**src/rtl/pll_reset_sequencer.sv**
```systemverilog
// PLL reset sequencer: kicks the PLL, waits for a stable lock, then releases staged resets in
// ascending order. Any lock loss re-asserts every reset output and the sequence starts again.
module pll_reset_sequencer #(
  parameter int unsigned SYNC_STAGES        = 2,
  parameter int unsigned PLL_RST_CYCLES     = 16,
  parameter int unsigned LOCK_STABLE_CYCLES = 256,
  parameter int unsigned LOCK_TIMEOUT       = 65536,
  parameter int unsigned N_RESETS           = 3,
  parameter int unsigned RELEASE_GAP        = 8,
  parameter int unsigned COUNT_W            = 8
) (
  input  logic                clock,
  input  logic                reset,
  input  logic                pll_lock_i,
  output logic                pll_rst_o,
  output logic [N_RESETS-1:0] rst_out_o,
  output logic                ready_o,
  output logic [COUNT_W-1:0]  lock_loss_count_o,
  output logic [COUNT_W-1:0]  timeout_count_o
);

  localparam int unsigned RelSpan = (N_RESETS - 1) * RELEASE_GAP;
  localparam int unsigned Max01   = (PLL_RST_CYCLES > LOCK_STABLE_CYCLES) ?
                                    PLL_RST_CYCLES : LOCK_STABLE_CYCLES;
  localparam int unsigned Max23   = (LOCK_TIMEOUT > RelSpan) ? LOCK_TIMEOUT : RelSpan;
  localparam int unsigned CntMax  = (Max01 > Max23) ? Max01 : Max23;
  localparam int unsigned CntW    = $clog2(CntMax + 1);

  localparam logic [CntW-1:0] PllLast    = CntW'(PLL_RST_CYCLES - 1);
  localparam logic [CntW-1:0] StableLast = CntW'(LOCK_STABLE_CYCLES - 1);
  localparam logic [CntW-1:0] TmoLast    = CntW'(LOCK_TIMEOUT - 1);
  localparam logic [CntW-1:0] RelLast    = CntW'(RelSpan);

  typedef enum logic [2:0] {
    StPllReset,
    StWaitLock,
    StStable,
    StRelease,
    StRun
  } state_e;

  state_e                 state_q, state_d;
  logic [CntW-1:0]        cnt_q, cnt_d;
  logic [SYNC_STAGES-1:0] sync_q;
  logic                   lock_s;
  logic [COUNT_W-1:0]     loss_q, loss_d;
  logic [COUNT_W-1:0]     tmo_q, tmo_d;
  logic                   pll_rst_q, pll_rst_d;
  logic [N_RESETS-1:0]    rst_out_q, rst_out_d;
  logic                   ready_q, ready_d;

  assign lock_s = sync_q[SYNC_STAGES-1];

  always_ff @(posedge clock) begin
    if (reset) begin
      sync_q <= '0;
    end else begin
      sync_q <= {sync_q[SYNC_STAGES-2:0], pll_lock_i};
    end
  end

  // cnt_q is shared: kick length, lock timeout, stable run, or cycles since release start.
  always_comb begin
    state_d = state_q;
    cnt_d   = cnt_q;
    loss_d  = loss_q;
    tmo_d   = tmo_q;
    case (state_q)
      StPllReset: begin
        if (cnt_q == PllLast) begin
          state_d = StWaitLock;
          cnt_d   = '0;
        end else begin
          cnt_d = cnt_q + CntW'(1);
        end
      end
      StWaitLock: begin
        if (lock_s) begin
          state_d = StStable;
          cnt_d   = '0;
        end else if (LOCK_TIMEOUT != 0) begin
          if (cnt_q == TmoLast) begin
            state_d = StPllReset;
            cnt_d   = '0;
            if (tmo_q != '1) tmo_d = tmo_q + COUNT_W'(1);
          end else begin
            cnt_d = cnt_q + CntW'(1);
          end
        end
      end
      StStable: begin
        if (!lock_s) begin
          state_d = StWaitLock;
          cnt_d   = '0;
        end else if (cnt_q == StableLast) begin
          state_d = StRelease;
          cnt_d   = '0;
        end else begin
          cnt_d = cnt_q + CntW'(1);
        end
      end
      StRelease: begin
        if (!lock_s) begin
          state_d = StWaitLock;
          cnt_d   = '0;
        end else if (cnt_q == RelLast) begin
          state_d = StRun;
          cnt_d   = '0;
        end else begin
          cnt_d = cnt_q + CntW'(1);
        end
      end
      StRun: begin
        if (!lock_s) begin
          state_d = StWaitLock;
          cnt_d   = '0;
          if (loss_q != '1) loss_d = loss_q + COUNT_W'(1);
        end
      end
      default: begin
        state_d = StPllReset;
        cnt_d   = '0;
      end
    endcase
  end

  // Outputs are decoded from the next state so they register in step with it.
  always_comb begin
    pll_rst_d = (state_d == StPllReset);
    ready_d   = (state_d == StRun);
    rst_out_d = '1;
    for (int unsigned i = 0; i < N_RESETS; i++) begin
      rst_out_d[i] = !((state_d == StRun) ||
                       ((state_d == StRelease) && (cnt_d >= CntW'(i * RELEASE_GAP))));
    end
  end

  always_ff @(posedge clock) begin
    if (reset) begin
      state_q   <= StPllReset;
      cnt_q     <= '0;
      loss_q    <= '0;
      tmo_q     <= '0;
      pll_rst_q <= 1'b1;
      rst_out_q <= '1;
      ready_q   <= 1'b0;
    end else begin
      state_q   <= state_d;
      cnt_q     <= cnt_d;
      loss_q    <= loss_d;
      tmo_q     <= tmo_d;
      pll_rst_q <= pll_rst_d;
      rst_out_q <= rst_out_d;
      ready_q   <= ready_d;
    end
  end

  assign pll_rst_o         = pll_rst_q;
  assign rst_out_o         = rst_out_q;
  assign ready_o           = ready_q;
  assign lock_loss_count_o = loss_q;
  assign timeout_count_o   = tmo_q;

endmodule

```
**config.mk**
```make
export PLATFORM = asap7
export DESIGN_NAME = pll_reset_sequencer
export DESIGN_NICKNAME = d
export VERILOG_FILES = /design/src/rtl/pll_reset_sequencer.sv
export SDC_FILE = /design/constraint.sdc
export NUM_CORES = 1
export LEC_CHECK = 0
export BUFFER_PORTS_ARGS = -buffer_cell BUFx2_ASAP7_75t_R
export CORE_MARGIN = 1.5
export CORE_UTILIZATION = 59
export CORNER = TC
export CTS_CLUSTER_SIZE = 16
export DETAILED_ROUTE_END_ITERATION = 10
export PLACE_DENSITY = 0.85
export SETUP_SLACK_MARGIN = 10.0
export SLEW_MARGIN = 10
export SYNTH_ARGS = -nofsm -noshare
export SYNTH_HDL_FRONTEND = slang
export SYNTH_SLANG_ARGS = --single-unit
```
**constraint.sdc**
```tcl
# times in ps, capacitances in fF
create_clock -name clock -period 478 [get_ports clock]
set_input_delay 143.4 -clock clock [delete_from_list [all_inputs] [get_ports clock]]
set_output_delay 143.4 -clock clock [all_outputs]
set_load 2 [all_outputs]
```
**asap7_excerpts/config.mk**
```make
# Some lines of asap7/config.mk
# A value set with ?= is a default, which the design's own settings replace.
export DONT_USE_CELLS          = *x1p*_ASAP7* *xp*_ASAP7*
export DONT_USE_CELLS          += SDF* ICG*
export IO_PLACER_H             ?= M4
export IO_PLACER_V             ?= M5
export PLACE_DENSITY ?= 0.60
export MIN_ROUTING_LAYER       ?= M2
export MIN_CLK_ROUTING_LAYER   ?= M4
export MAX_ROUTING_LAYER       ?= M7
```
**asap7_excerpts/tech.lef**
```lef
# Some lines of asap7/lef/asap7_tech_1x_201209.lef
LAYER M1
  TYPE ROUTING ;
  DIRECTION VERTICAL ;
  PITCH 0.036 ;
  WIDTH 0.018 ;
END M1
LAYER M2
  TYPE ROUTING ;
  DIRECTION HORIZONTAL ;
  WIDTH 0.018 ;
  PITCH 0.045 0.036 ;
END M2
LAYER M3
  TYPE ROUTING ;
  DIRECTION VERTICAL ;
  PITCH 0.036 ;
  WIDTH 0.018 ;
END M3
LAYER M4
  TYPE ROUTING ;
  DIRECTION HORIZONTAL ;
  PITCH 0.048 ;
  WIDTH 0.024 ;
END M4
LAYER M5
  TYPE ROUTING ;
  DIRECTION VERTICAL ;
  PITCH 0.048 ;
  WIDTH 0.024 ;
END M5
LAYER M6
  TYPE ROUTING ;
  DIRECTION HORIZONTAL ;
  PITCH 0.064 ;
  WIDTH 0.032 ;
END M6
LAYER M7
  TYPE ROUTING ;
  DIRECTION VERTICAL ;
  PITCH 0.064 ;
  WIDTH 0.032 ;
  TYPE ROUTING ;
  DIRECTION VERTICAL ;
END M7
# Some lines of asap7/lef/asap7sc7p5t_28_R_1x_220121a.lef
SITE asap7sc7p5t
  CLASS CORE ;
  SIZE 0.054 BY 0.270 ;
END asap7sc7p5t
```
**asap7_excerpts/setRC.tcl**
```tcl
# Some lines of asap7/setRC.tcl
# kohm/um and fF/um, for estimates until the routed wires are extracted.
set_layer_rc -layer M2 -resistance 4.62311E-02 -capacitance 1.84542E-01
set_layer_rc -layer M3 -resistance 3.63251E-02 -capacitance 1.53955E-01
set_layer_rc -layer M4 -resistance 2.03083E-02 -capacitance 1.89434E-01
set_layer_rc -layer M5 -resistance 1.93005E-02 -capacitance 1.71593E-01
set_layer_rc -layer M6 -resistance 1.18619E-02 -capacitance 1.76146E-01
set_layer_rc -layer M7 -resistance 1.25311E-02 -capacitance 1.47030E-01
set_wire_rc -signal -resistance 3.23151E-02 -capacitance 1.73323E-01
set_wire_rc -clock -resistance 5.13971E-02 -capacitance 1.44549E-01
```
**asap7_excerpts/cells.lib**
```liberty
/* An excerpt, not the whole library; the values are those that the flow read. It holds, for a
   selection of cell families, the type with the most total area after synthesis of the first run.
   It also covers part of the worst setup path after synthesis of the first run. Some of that path's
   arcs have their delay table, with only the index points near the path's slews and loads. Units
   and nominal conditions, the same in each file, are given once. Everything else is left out. */
/* asap7/lib/NLDM/asap7sc7p5t_AO_RVT_TT_nldm_211120.lib.gz */
library (asap7sc7p5t_AO_RVT_TT_nldm_211120) {
  delay_model : table_lookup;
  capacitive_load_unit (1,ff);
  leakage_power_unit : "1pW";
  time_unit : "1ps";
  voltage_unit : "1V";
  nom_temperature : 25;
  nom_voltage : 0.7;
  operating_conditions (PVT_0P7V_25C) {
    process : 1;
    temperature : 25;
    voltage : 0.7;
  }
  lu_table_template (delay_template_7x7_x1) {
    variable_1 : input_net_transition;
    variable_2 : total_output_net_capacitance;
  }
  cell (AO21x2_ASAP7_75t_R) {
    area : 0.10206;
    pin (Y) {
      direction : output;
      function : "(A1 * A2) + (B)";
      timing () {
        related_pin : "A1";
        timing_sense : positive_unate;
        timing_type : combinational;
        cell_rise (delay_template_7x7_x1) {
          index_1 ("5, 10, 20");
          index_2 ("1.44, 2.88");
          values ( \
            "20.2842, 23.944", \
            "21.4301, 25.0835", \
            "23.6579, 27.293" \
          );
        }
      }
    }
    pin (A1) {
      direction : input;
      capacitance : 0.556339;
    }
    pin (A2) {
      direction : input;
      capacitance : 0.5718;
    }
    pin (B) {
      direction : input;
      capacitance : 0.572446;
    }
  }
}
/* asap7/lib/NLDM/asap7sc7p5t_INVBUF_RVT_TT_nldm_220122.lib.gz */
library (asap7sc7p5t_INVBUF_RVT_TT_nldm_211120) {
  lu_table_template (delay_template_7x7_x1) {
    variable_1 : input_net_transition;
    variable_2 : total_output_net_capacitance;
  }
  cell (BUFx6f_ASAP7_75t_R) {
    area : 0.1458;
    pin (Y) {
      direction : output;
      function : "A";
      timing () {
        related_pin : "A";
        timing_sense : positive_unate;
        timing_type : combinational;
        cell_fall (delay_template_7x7_x1) {
          index_1 ("20, 40, 80");
          index_2 ("5.76, 11.52");
          values ( \
            "23.4789, 27.2467", \
            "29.6023, 33.501", \
            "38.1133, 42.1747" \
          );
        }
      }
    }
    pin (A) {
      direction : input;
      capacitance : 1.20287;
    }
  }
  cell (INVx1_ASAP7_75t_R) {
    area : 0.04374;
    leakage_power () {
      value : 51.1588;
    }
    pin (Y) {
      direction : output;
      function : "!A";
    }
    pin (A) {
      direction : input;
      capacitance : 0.619928;
    }
  }
}
/* asap7/lib/NLDM/asap7sc7p5t_SEQ_RVT_TT_nldm_220123.lib */
library (asap7sc7p5t_SEQ_RVT_TT_nldm_220123) {
  lu_table_template (delay_template_7x7) {
    variable_1 : input_net_transition;
    variable_2 : total_output_net_capacitance;
  }
  cell (DFFHQNx1_ASAP7_75t_R) {
    area : 0.2916;
    leakage_power () {
      value : 229.737;
    }
    pin (QN) {
      direction : output;
      function : "IQN";
      timing () {
        related_pin : "CLK";
        timing_sense : non_unate;
        timing_type : rising_edge;
        cell_fall (delay_template_7x7) {
          index_1 ("5, 10");
          index_2 ("2.88, 5.76");
          values ( \
            "58.9449, 71.3712", \
            "60.6831, 73.1098" \
          );
        }
      }
    }
    pin (CLK) {
      direction : input;
      capacitance : 0.474736;
    }
    pin (D) {
      direction : input;
      capacitance : 0.558822;
    }
    ff (IQN,IQNN) {
      clocked_on : "CLK";
      next_state : "!D";
    }
  }
}
/* asap7/lib/NLDM/asap7sc7p5t_SIMPLE_RVT_TT_nldm_211120.lib.gz */
library (asap7sc7p5t_SIMPLE_RVT_TT_nldm_211120) {
  lu_table_template (delay_template_7x7_x1) {
    variable_1 : input_net_transition;
    variable_2 : total_output_net_capacitance;
  }
  cell (AND4x1_ASAP7_75t_R) {
    area : 0.10206;
    pin (Y) {
      direction : output;
      function : "(A * B * C * D)";
      timing () {
        related_pin : "C";
        timing_sense : positive_unate;
        timing_type : combinational;
        cell_rise (delay_template_7x7_x1) {
          index_1 ("5, 10, 20");
          index_2 ("0.72, 1.44");
          values ( \
            "29.1227, 33.2844", \
            "30.149, 34.2981", \
            "31.9729, 36.1195" \
          );
        }
      }
    }
    pin (A) {
      direction : input;
      capacitance : 0.59462;
    }
    pin (B) {
      direction : input;
      capacitance : 0.552521;
    }
    pin (C) {
      direction : input;
      capacitance : 0.549304;
    }
    pin (D) {
      direction : input;
      capacitance : 0.567779;
    }
  }
  cell (NAND2x1_ASAP7_75t_R) {
    area : 0.08748;
    leakage_power () {
      value : 91.2355;
    }
    pin (Y) {
      direction : output;
      function : "(!A) + (!B)";
    }
    pin (A) {
      direction : input;
      capacitance : 0.990183;
    }
    pin (B) {
      direction : input;
      capacitance : 0.990331;
    }
  }
}
```
# Word-level counts from Yosys, hierarchy flattened
# Cells that the tools add are included.
# totals
mem_bits_ro,0
ram_bits,0
mem_count,0
latch_bits,0
elab_cells,56
reg_bits,43
# op_classes
n_reduce_logical,12
n_shift,0
n_lt_le_gt_ge,2
eq_ne,12
n_div,0
n_mul,0
bitwise_logic,1
mux,18
add_sub_neg,3
# ops
cell,count
2-to-1 mux 17 bit,8
one-hot mux 17 bit (5 select lines),1
2-to-1 mux 3 bit,8
adder 17 x 1 -> 17 bit (second input constant),1
== test 17 x 16 -> 1 bit (second input constant),1
== test 17 x 4 -> 1 bit (second input constant),1
== test 17 x 5 -> 1 bit (second input constant),1
== test 17 x 8 -> 1 bit (second input constant),1
greater-or-equal comparator 17 x 4 -> 1 bit (second input constant),1
greater-or-equal comparator 17 x 5 -> 1 bit (second input constant),1
adder 8 x 1 -> 8 bit (second input constant),2
inequality test 8 bit (second input constant),2
one-hot mux 3 bit (5 select lines),1
== test 3 x 2 -> 1 bit (second input constant),3
== test 3 bit (second input constant),2
zero test 3 bit,2
AND reduction 4 bit,1
== test 3 x 1 -> 1 bit (second input constant),1
zero test 1 bit,3
logical OR 1 bit,3
AND reduction 3 bit,1
logical AND 1 bit,2
inverter 1 bit,1

# Depth between registers and ports, before layout
# Gate-level depths: netlist of the first run.
# logic_depth
depth_word,8
mapped_depth,11

# Worst setup path before layout of the first run
# No wires, ideal clock.
# synth_path
path_type,reg-to-reg
start,register cnt_q[3]
end,register rst_out_q[1] (netlist: rst_out_o[1])
period_less_slack_ps,367.4
slack_ps,110.6
path_stages_with_launch,11
arrival_time_ps,350.4
t_required_ps,460.9
path_buffers,2
setup_time_ps,17.1
path_cell_list,DFFHQNx1 -> OR5x1 -> BUFx6f -> NOR2x2 -> AO31x2 -> AND4x1 -> BUFx6f -> OA21x2 -> OA21x2 -> AND4x1 -> AO21x2
# synth_via
elab_chain_cells,8
elab_cells_between_ends,28
classes_between,1 x add/sub; 1 x order compare; 6 x eq/ne; 17 x mux; 3 x reduce/logical
# synth_rtl
element,line,rtl
start: declaration,43,"logic [CntW-1:0] cnt_q, cnt_d;"
start signal: assignment,149,cnt_q <= cnt_d;
"adder 17 x 1 -> 17 bit, or another cell as far along",-,
"2-to-1 mux 17 bit, or another cell as far along",106,end else if (cnt_q == RelLast) begin
"2-to-1 mux 17 bit, or another cell as far along",103,if (!lock_s) begin
one-hot mux 17 bit (5 select lines) or one-hot mux 3 bit (5 select lines) (tied branches),68,case (state_q)
greater-or-equal comparator 17 x 4 -> 1 bit or == test 3 x 2 -> 1 bit (tied branches),134,((state_d == StRelease) && (cnt_d >= CntW'(i * RELEASE_GAP))));
logical AND 1 bit,134,
logical OR 1 bit (*),133,rst_out_d[i] = !((state_d == StRun) ||
zero test 1 bit (*),133,
end signal: assignment,153,rst_out_q <= rst_out_d;
end: declaration,49,"logic [N_RESETS-1:0] rst_out_q, rst_out_d;"
# Mark *: on every way between the ends. The rest lies on a longest branch, timed or not.
# A chain may end at the register's enable or synchronous reset.

# Final worst setup path of the first run
# layout_path
start,register cnt_q[9]
end,register rst_out_q[2] (netlist: rst_out_o[2])
# layout_via
elab_chain_cells,8
elab_cells_between_ends,28
classes_between,1 x add/sub; 1 x order compare; 6 x eq/ne; 17 x mux; 3 x reduce/logical
# layout_rtl
element,line
"adder 17 x 1 -> 17 bit, or another cell as far along",-
"2-to-1 mux 17 bit, or another cell as far along",106
"2-to-1 mux 17 bit, or another cell as far along",103
one-hot mux 17 bit (5 select lines) or one-hot mux 3 bit (5 select lines) (tied branches),68
greater-or-equal comparator 17 x 5 -> 1 bit or == test 3 x 2 -> 1 bit (tied branches),134
logical AND 1 bit,134
logical OR 1 bit (*),133
zero test 1 bit (*),133
# Marks and branches as above.

# Cells and area after synthesis of the first run, for the excerpt's cell types
# synth_cells_by_type
cell,count,area_um2
DFFHQNx1,42,12.247
INVx1,39,1.706
NAND2x1,19,1.662
AND4x1,5,0.510
BUFx6f,3,0.437
AO21x2,2,0.204
other types (29),169,17.481
total,279,34.248

# Slew, load and delay along the worst setup path after synthesis of the first run
# No wires, ideal clock.
# synth_launch
path_type,reg-to-reg
launch_clk_at_ps,0.0
# synth_path_arcs
cell,pins,edge_in_out,input_transition_ps,load_fF,cell_delay_ps,t_out_ps
DFFHQNx1,CLK -> QN,rise -> fall,0.0,4.22,63.0,63.0
OR5x1,D -> Y,fall -> fall,43.4,1.20,54.9,117.9
BUFx6f,A -> Y,fall -> fall,20.1,6.95,24.3,142.2
NOR2x2,A -> Y,fall -> rise,12.7,6.83,22.4,164.6
AO31x2,A1 -> Y,rise -> rise,35.4,1.92,29.9,194.6
AND4x1,D -> Y,rise -> rise,15.6,1.20,34.2,228.7
BUFx6f,A -> Y,rise -> rise,18.8,6.96,22.6,251.3
OA21x2,A2 -> Y,rise -> rise,14.6,1.07,22.4,273.8
OA21x2,A2 -> Y,rise -> rise,10.9,1.57,22.6,296.4
AND4x1,C -> Y,rise -> rise,13.2,1.11,33.0,329.3
AO21x2,A1 -> Y,rise -> rise,18.2,0.56,21.0,350.4
# synth_path_end
arrival_time_ps,350.4
t_required_ps,460.9
slack_ps,110.6

==> results_dict.tcl, run 1 <==
set metrics [dict create \
    status "finished clean" \
    start_util 0.621 \
    syn-num-nets 282 \
    grt-ovfl-total 0 \
    seqPwrFrac 0.525 \
    post-route-min-period_ps 433 \
    switchingPower_uw 41.5 \
    wl_um 595 \
    synth_top_area_share 0.358 \
    ys_ff_latch 42 \
    drc 0 \
    clkTransAtPathRegs_ps 43 \
    maxSlewHeadroom 0.605 \
    drtAntennaViolNets 0 \
    rrSetupSlack_ps 45 \
    slew_violations 0 \
    dp_cells 350 \
    dieArea_um2 113 \
    max_freq_ghz 2.31 \
    synthTopCellsByArea "DFFHQNx1, INVx1, NAND2x1, OR3x1, AND2x2" \
    std_cell_rows 27 \
    cts_made_buffers 5 \
    stdcell_count 358 \
    syn-cell-area_um2 34.2 \
    worstPathRequired_ps 523 \
    grt_pass1_wl_mm 1.02 \
    pre_cts_slack_ps 55.9 \
    worstHoldPathCells 1 \
    clock-sinks 42 \
    power_density_nw_per_um2 5230 \
    reg2regPathDepth 8 \
    yosysUniqueCellTypes 35 \
    r2r_start "cnt_q[9]" \
    switching_share 0.208 \
    core_um2 55.1 \
    dp.final_hpwl_um 450 \
    leakagePower_uw 0.0386 \
    final_cell_area_um2 38.2 \
    cts_tree "built" \
    nets 306 \
    setup_ws_ps 45.0 \
    fillers 306 \
    pwr-share-comb 0.026 \
    fin_skew_ps 5.08 \
    vias 2438 \
    finalSetupViolCount 0 \
    critical_path.max_fanout 15 \
    period_share 0.906 \
    cts_buffer_depth 2 \
    grt_max_degree 21 \
    drive_above_1_share 0.316 \
    final_common_cell "DFFHQNx1" \
    ir_drop_uv 2260 \
    ys_warn_count 1 \
    hold_path_class "flip-flop to flip-flop" \
    end_kind "flip-flop" \
    hp-start "sync_q[0]" \
    num_antenna_cells 0 \
    grt_pass1_vias 2354 \
    fin_tns_setup_ps 0 \
    drt_first_iter_violations 82 \
    rr_endpoint "rst_out_o[2]" \
    postSynthCellCount 279 \
    internal_power_uw 158 \
    post_cts_resized 0 \
    grt_use_total 0.0677 \
    num_io_pins 24 \
    place_area_um2 36.9 \
    ys_seq_area_frac 0.358 \
    cp-start-kind "flip-flop" \
    cts_setup_buffers 0 \
    synth.largest_area_cell "DFFHQNx1" \
    final_util 0.693 \
    port_buffers 23 \
    rsz0062_at_grt "false" \
    crit_arrival_ps 478 \
    clockRootBuffer "BUFx2" \
    gp_congestion 0.553 \
    pwr-share-clk 0.450 \
    wire_per_inst_um 1.66 \
    ctsHoldBuffers 0 \
    die_x_um 10.6 \
    crit_type "flip-flop to flip-flop" \
    clkLatencyLatePin_ps 56 \
    htree_num_levels 2 \
    syn2layout_area_growth_pct 11.5 \
    hold_end "sync_q[1]" \
    maxCapViolCount 0 \
    die_y_um 10.6 \
    layout_common_cells "DFFHQNx1, INVx1, BUFx2" \
    dr.pass1.iters 2 \
    avgViaCountPerCell 6.81 \
    finalHoldViolations 0 \
    synth.avg_cell_area_um2 0.123 \
    tightest_slew_ps 127 \
]
==> sequential cells by signal, indices dropped and copies added (netlist names) <==
signal             cells
lock_loss_count_o      8
timeout_count_o        8
sync_q                 2
cnt_q                 17
rst_out_o              3
pll_rst_o              1
state_q                3
==> cell type report <==
class / instances / area (um^2) / share of cell area
clock buffers: 7 / 1.24 / 0.0325
repair buffers: 28 / 2.11 / 0.0554
clock inverters: 1 / 0.0729 / 0.00191
flip-flops and latches: 42 / 12.2 / 0.321
inverters: 41 / 1.82 / 0.0477
well taps: 54 / 1.57 / 0.0413
multi-input cells: 185 / 19.1 / 0.500
==> synth_stat cells <==
cell type	number
DFFHQNx1	42
INVx1	39
NAND2x1	19
OR3x1	18
AND2x2	16
NOR2x1	15
AND3x1	13
AO21x1	13
AOI21x1	10
OA21x2	10
OR2x2	10
OR4x1	10
XNOR2x2	8
BUFx2	6
OAI21x1	6
AND4x1	5
OA211x2	5
AO32x1	4
AND5x1	3
BUFx6f	3
OR5x1	3
AO21x2	2
AO31x2	2
AOI211x1	2
INVx2	2
NOR3x1	2
OA33x2	2
OAI22x1	2
AND3x2	1
AO22x1	1
AOI22x1	1
BUFx3	1
BUFx4f	1
NOR2x2	1
OR3x2	1
==> layer usage <==
layer,global-route usage,vias to the layer above,routed length [um]
M7,0,-,0
M4,0.0206,21,47
M3,0.135,109,287
M2,0.154,1306,244
M5,0.0183,0,17
M1,-,1002,-
M6,0,0,0
==> kinds of logic after synthesis <==
family	Yosys count	synth area share
AOI/OAI and AO/OA	60	0.203
xor gates and xnor gates	8	0.0375
buffers and inverters	52	0.0847
DFF	42	0.358
and+or+nand+nor	117	0.317
==> power groups by stage <==
stage               Clock (uW)  Sequential (uW)  Combinational (uW)
finish                    89.9              105                5.13
global route              93.8              105                5.37
CTS                       90.4              105                5.13
detailed placement           0              110                5.10
global placement             0              110                5.06
floorplan                    0              109                5.14
==> worst max-delay path, stage by stage, from the launching register on <==
cell	delay (ps)
DFFHQNx1	81
AND5x1	49
AND5x1	53
AO21x1	29
AND4x1	78
INVx2	41
AOI22x1	28
AND4x1	37
AO21x2	22
==> how the worst max path moves through the flow <==
| stage | cells after the start | endpoint | from | slack (ps) |
|---|---|---|---|---|
| after CTS | 8 | rst_out_o[2] | cnt_q[9] | 50 |
| after global placement | 8 | rst_out_o[2] | cnt_q[9] | 65 |
| after floorplan | 10 | rst_out_o[1] | cnt_q[3] | 111 |
| after global routing | 8 | rst_out_o[2] | cnt_q[0] | 31 |
| after detailed placement | 8 | rst_out_o[2] | cnt_q[9] | 56 |
| final | 8 | rst_out_o[2] | cnt_q[9] | 45 |
==> stage by stage <==
| stage | hold slack, ps | total power (uW) |
|---|---|---|
| final | 48.8 | 200 |
| after global routing | 50.3 | 204 |
| after global placement | 51.1 | 115 |
| after floorplan | 48.9 | 114 |
| after CTS | 49.6 | 200 |
| after detailed placement | 50.4 | 115 |
No activity file was read; power rests on OpenSTA's default activity.
==> run 2, diff against run 1 <==
BUFFER_PORTS_ARGS = -buffer_cell BUFx4_ASAP7_75t_R   (was -buffer_cell BUFx2_ASAP7_75t_R)
CORE_ASPECT_RATIO = 1.1   (was not set)
==> results_dict.tcl, run 2 (same netlist as run 1, synthesis figures left out) <==
set metrics [dict create \
    avgViaCountPerCell 6.73 \
    routed-wl-m4_um 46 \
    drt_first_iter_violations 56 \
    num_antenna_cells 0 \
    maxCapViolCount 0 \
    drtAntennaViolNets 0 \
    max_freq_ghz 2.33 \
    dp_cells 353 \
    path_buf_inv 1 \
    period_share 0.899 \
    grt_pass1_wl_mm 1.00 \
    cp-endpoint "rst_out_o[2]" \
    end_kind "flip-flop" \
    core_um2 56.7 \
    reg2regPathDepth 8 \
    m2_length_um 221 \
    top_register "cnt_q" \
    grt-ovfl-total 0 \
    htree_num_levels 2 \
    status "finished clean" \
    syn2layout_area_growth_pct 11.8 \
    nets 305 \
    critical_path.max_fanout 14 \
    grt_use_total 0.0668 \
    crit_path_cell_trace "AND5x1 -> AND5x1 -> AO21x1 -> AND4x1 -> INVx2 -> AOI22x1 -> AND4x1 -> AO21x2" \
    rrSetupSlack_ps 48 \
    port_buffers 23 \
    die_x_um 10.3 \
    grt_max_degree 22 \
    dp.final_hpwl_um 463 \
    leakagePower_uw 0.0397 \
    r2r_start "cnt_q[9]" \
    clkLatencyLatePin_ps 56 \
    vias 2430 \
    cts_buffer_depth 2 \
    cp-start-kind "flip-flop" \
    wl_um 604 \
    rr_endpoint "rst_out_o[2]" \
    post-route-min-period_ps 430 \
    multi_input_area_um2 19.1 \
    worstPathRequired_ps 522 \
    wire_per_inst_um 1.67 \
    wl_m3_um 321 \
    startpoint "cnt_q[9]" \
    fin_tns_setup_ps 0 \
    clock-sinks 42 \
    ir_drop_uv 977 \
    post_cts_resized 0 \
    crit_arrival_ps 474 \
    hold_path_class "flip-flop to flip-flop" \
    hp-start "sync_q[0]" \
    grt_pass1_vias 2262 \
    crit_slowest_cell "DFFHQNx1" \
    final_common_cell "DFFHQNx1" \
    rsz0062_at_grt "false" \
    clkTransAtPathRegs_ps 40 \
    maxSlewHeadroom 0.617 \
    cts_made_buffers 5 \
    fillers 305 \
    holdWs_ps 49.8 \
    ctsHoldBuffers 0 \
    critPathTopFamily "simple AND/OR/NAND/NOR gates" \
    crit_cells 8 \
    cts_setup_buffers 0 \
    clockRootBuffer "BUFx2" \
    stdcell_count 361 \
    std_cell_rows 29 \
    fin_skew_ps 5.12 \
    drc 0 \
    drive_above_1_share 0.314 \
    start_util 0.604 \
    max_stage_delay_ps 81 \
    die_y_um 11.0 \
    gp_congestion 0.562 \
    cts_tree "built" \
    finalSetupViolCount 0 \
    layout_common_cells "DFFHQNx1, INVx1, BUFx4" \
    dieArea_um2 113 \
    crit_type "flip-flop to flip-flop" \
    largest_reg_flops 17 \
    power_density_nw_per_um2 4390 \
    tightest_slew_ps 122 \
    num_io_pins 24 \
    seqCellArea_um2 12.2 \
    dr.pass1.iters 4 \
    slew_violations 0 \
    finalHoldViolations 0 \
]
## run 2: changes by cell type in the layout (fill, tap and decap cells not counted), sizes merged
cell	before	now
BUF	35	34
## run 2: final cells by class
| cell class | count | share of cell area |
|---|---|---|
| clock inverter | 1 | 0.00266 |
| sequential | 42 | 0.320 |
| timing repair buffer | 27 | 0.0704 |
| clock buffer | 7 | 0.0167 |
| multi-input combinational | 185 | 0.499 |
| tap | 58 | 0.0442 |
| inverter | 41 | 0.0476 |
## run 2: through the flow
step | util | power (uW) | area (um^2) | setup slack, ps
final | 0.676 | 168 | 38.3 | 48.1
after floorplan | - | 114 | 34.2 | 111
after detailed placement | 0.663 | 115 | 37.6 | 60.3
after global placement | 0.663 | 115 | 37.6 | 65.7
after CTS | 0.676 | 169 | 38.3 | 54.7
after global routing | 0.676 | 172 | 38.3 | 40.1
## run 2: worst min-delay path by stage
stage,end,cells after the start,slack [ps]
after global routing,sync_q[1],1,53
after global placement,sync_q[1],1,51
after floorplan,sync_q[1],1,49
after CTS,sync_q[1],1,50
final,sync_q[1],1,50
after detailed placement,sync_q[1],1,51
## run 2: per-layer routing
layer | up-vias | GRT usage | part of all wire
M1 | 1000 | - | -
M6 | 0 | 0 | 0
M3 | 105 | 0.148 | 0.53
M2 | 1304 | 0.133 | 0.37
M5 | 0 | 0.0186 | 0.023
M7 | - | 0 | 0
M4 | 21 | 0.0216 | 0.076
## run 2: power breakdown
| part | switching, uW | internal (uW) | leakage [uW] |
|---|---|---|---|
| Sequential | 1.16 | 104 | 0.00918 |
| Combinational | 3.24 | 1.78 | 0.0297 |
| Clock | 35.4 | 22.8 | 0.000844 |
==> run 3, diff against run 2 <==
ABC_AREA = 1   (was not set)
CORE_UTILIZATION = 60   (was 59)
==> results_dict.tcl, run 3 <==
set metrics [dict create \
    ir_drop_uv 2110 \
    synthTopCellsByArea "DFFHQNx1, NAND2x1, NOR2x1, AOI21x1, INVx1" \
    postSynthCellCount 349 \
    power_density_nw_per_um2 4080 \
    clockRootBuffer "BUFx2" \
    num_io_pins 24 \
    cts_made_buffers 5 \
    synth_top_area_share 0.306 \
    layout_common_cells "INVx1, NOR2x1, NAND2x1" \
    fin_skew_ps 6.03 \
    grt_use_total 0.0730 \
    finalSetupViolCount 0 \
    slew_violations 0 \
    grt_max_degree 26 \
    post_cts_resized 0 \
    internal_power_uw 140 \
    clock-sinks 42 \
    finalHoldViolations 0 \
    htree_num_levels 2 \
    critical_path.max_fanout 6 \
    port_buffers 23 \
    cts_setup_buffers 0 \
    worstPathRequired_ps 535 \
    drc 0 \
    synthTopCellsByCount "INVx1, NAND2x1, NOR2x1" \
    syn-cell-area_um2 40.0 \
    die_y_um 11.6 \
    yosysMostFrequentCell "INVx1" \
    cts_tree "built" \
    clkLatencyLatePin_ps 57 \
    dp.final_hpwl_um 548 \
    std_cell_rows 31 \
    wire_per_inst_um 1.58 \
    maxSlewHeadroom 0.672 \
    wl_um 685 \
    fin_tns_setup_ps 0 \
    gp_congestion 0.572 \
    yosysUniqueCellTypes 25 \
    power.total_uw 181 \
    switchingPower_uw 41.1 \
    ys_warn_count 1 \
    ys_seq_area_frac 0.306 \
    async_flop_share 0 \
    drt_first_iter_violations 29 \
    dr.pass1.iters 4 \
    end_kind "flip-flop" \
    grt_pass1_wl_mm 1.19 \
    ys_ff_latch 42 \
    period_share 0.752 \
    leakagePower_uw 0.0435 \
    final_common_cell "INVx1" \
    ctsHoldBuffers 0 \
    syn2layout_area_growth_pct 11.0 \
    tightest_slew_ps 105 \
    synth_flop_cell "DFFHQNx1" \
    grt-ovfl-total 0 \
    num_antenna_cells 0 \
    seqPwrFrac 0.578 \
    max_freq_ghz 2.78 \
    avgViaCountPerCell 6.30 \
    holdWs_ps 48.1 \
    core_um2 64.6 \
    crit_type "flip-flop to flip-flop" \
    syn-num-nets 352 \
    top_register "cnt_q" \
    cp-start-kind "flip-flop" \
    crit_arrival_ps 417 \
    nets 373 \
    cts_buffer_depth 2 \
    rsz0062_at_grt "false" \
    pwr-share-clk 0.388 \
    status "finished clean" \
    dieArea_um2 125 \
    clkTransAtPathRegs_ps 40 \
    pwr-share-comb 0.034 \
    hold_path_class "flip-flop to flip-flop" \
    synth.largest_area_cell "DFFHQNx1" \
    grt_pass1_vias 2659 \
    synth.avg_cell_area_um2 0.115 \
    switching_share 0.227 \
    largest_reg_flops 17 \
    start_util 0.619 \
    drtAntennaViolNets 0 \
    drive_above_1_share 0.202 \
    maxCapViolCount 0 \
    post-route-min-period_ps 360 \
    die_x_um 10.8 \
    vias 2728 \
]
==> run 3: cell count changes after synthesis, moves of 8 or more <==
cell	before	now
OR3x1	18	7
OR2x2	10	0
AOI21x1	10	25
OAI21x1	6	16
AND3x1	13	25
INVx1	39	64
NAND2x1	19	48
AO21x1	13	5
XOR2x2	0	10
OR4x1	10	2
NOR2x1	15	48
XNOR2x2	8	0
==> run 3: power groups by stage <==
| stage | combinational, uW | clock (uW) | sequential (uW) |
|---|---|---|---|
| after floorplan | 5.43 | 0 | 109 |
| after global placement | 6.04 | 0 | 109 |
| after detailed placement | 6.13 | 0 | 110 |
| after CTS | 6.15 | 70.4 | 105 |
| after global routing | 6.48 | 73.8 | 105 |
| final | 6.08 | 70.3 | 105 |
==> run 3: area by class of cell <==
class | count | area, um^2
well taps | 62 | 1.81
inverters | 65 | 2.86
clock buffers | 7 | 0.875
fillers | 337 | 20.2
clock inverters | 1 | 0.0729
flip-flops and latches | 42 | 12.2
multi-input cells | 232 | 24.1
repair buffers | 24 | 2.43
==> run 3: cells by family (layout without fill, tap and decap cells) <==
family / Yosys count / count (layout) / synth area share
xor+xnor: 10 / 10 / 0.0401
flops: 42 / 42 / 0.306
buf+inv: 75 / 97 / 0.0907
compound gates: 58 / 58 / 0.169
simple gates: 164 / 164 / 0.394
==> run 3: path summary, 6_finish.rpt <==
path,startpoint,end,slack [ps],depth (start not counted)
worst max register to register,cnt_q[0],rst_out_o[2],118,11
worst max-delay path,cnt_q[0],rst_out_o[2],118,11
worst min-delay path,sync_q[0],sync_q[1],48,1
worst min register to register,sync_q[0],sync_q[1],48,1
==> run 3: metrics by stage <==
step	util	worst slack (ps)	cell area (um^2)	std cells
after global routing	0.687	106	44.4	433
after global placement	0.673	133	43.5	425
after floorplan	-	157	40.0	349
final	0.687	118	44.4	433
after CTS	0.687	118	44.4	433
after detailed placement	0.673	125	43.5	425
==> run 3: per-layer routing <==
metal / global-route usage / up-vias / wire length, um
M1: - / 1124 / -
M2: 0.152 / 1474 / 252
M3: 0.160 / 110 / 371
M4: 0.0218 / 20 / 46
M5: 0.0167 / 0 / 15
M6: 0 / 0 / 0
M7: 0 / - / 0
==> run 3: worst max-delay path: stages, from the launching register on <==
cell	delay [ps]
DFFHQNx1	78
NOR2x2	29
NAND2x2	28
NOR2x2	28
INVx1	27
OAI21x1	16
NAND3x1	35
NOR2x1	44
OAI21x1	23
NOR2x1	18
NAND3x1	19
OAI21x1	11
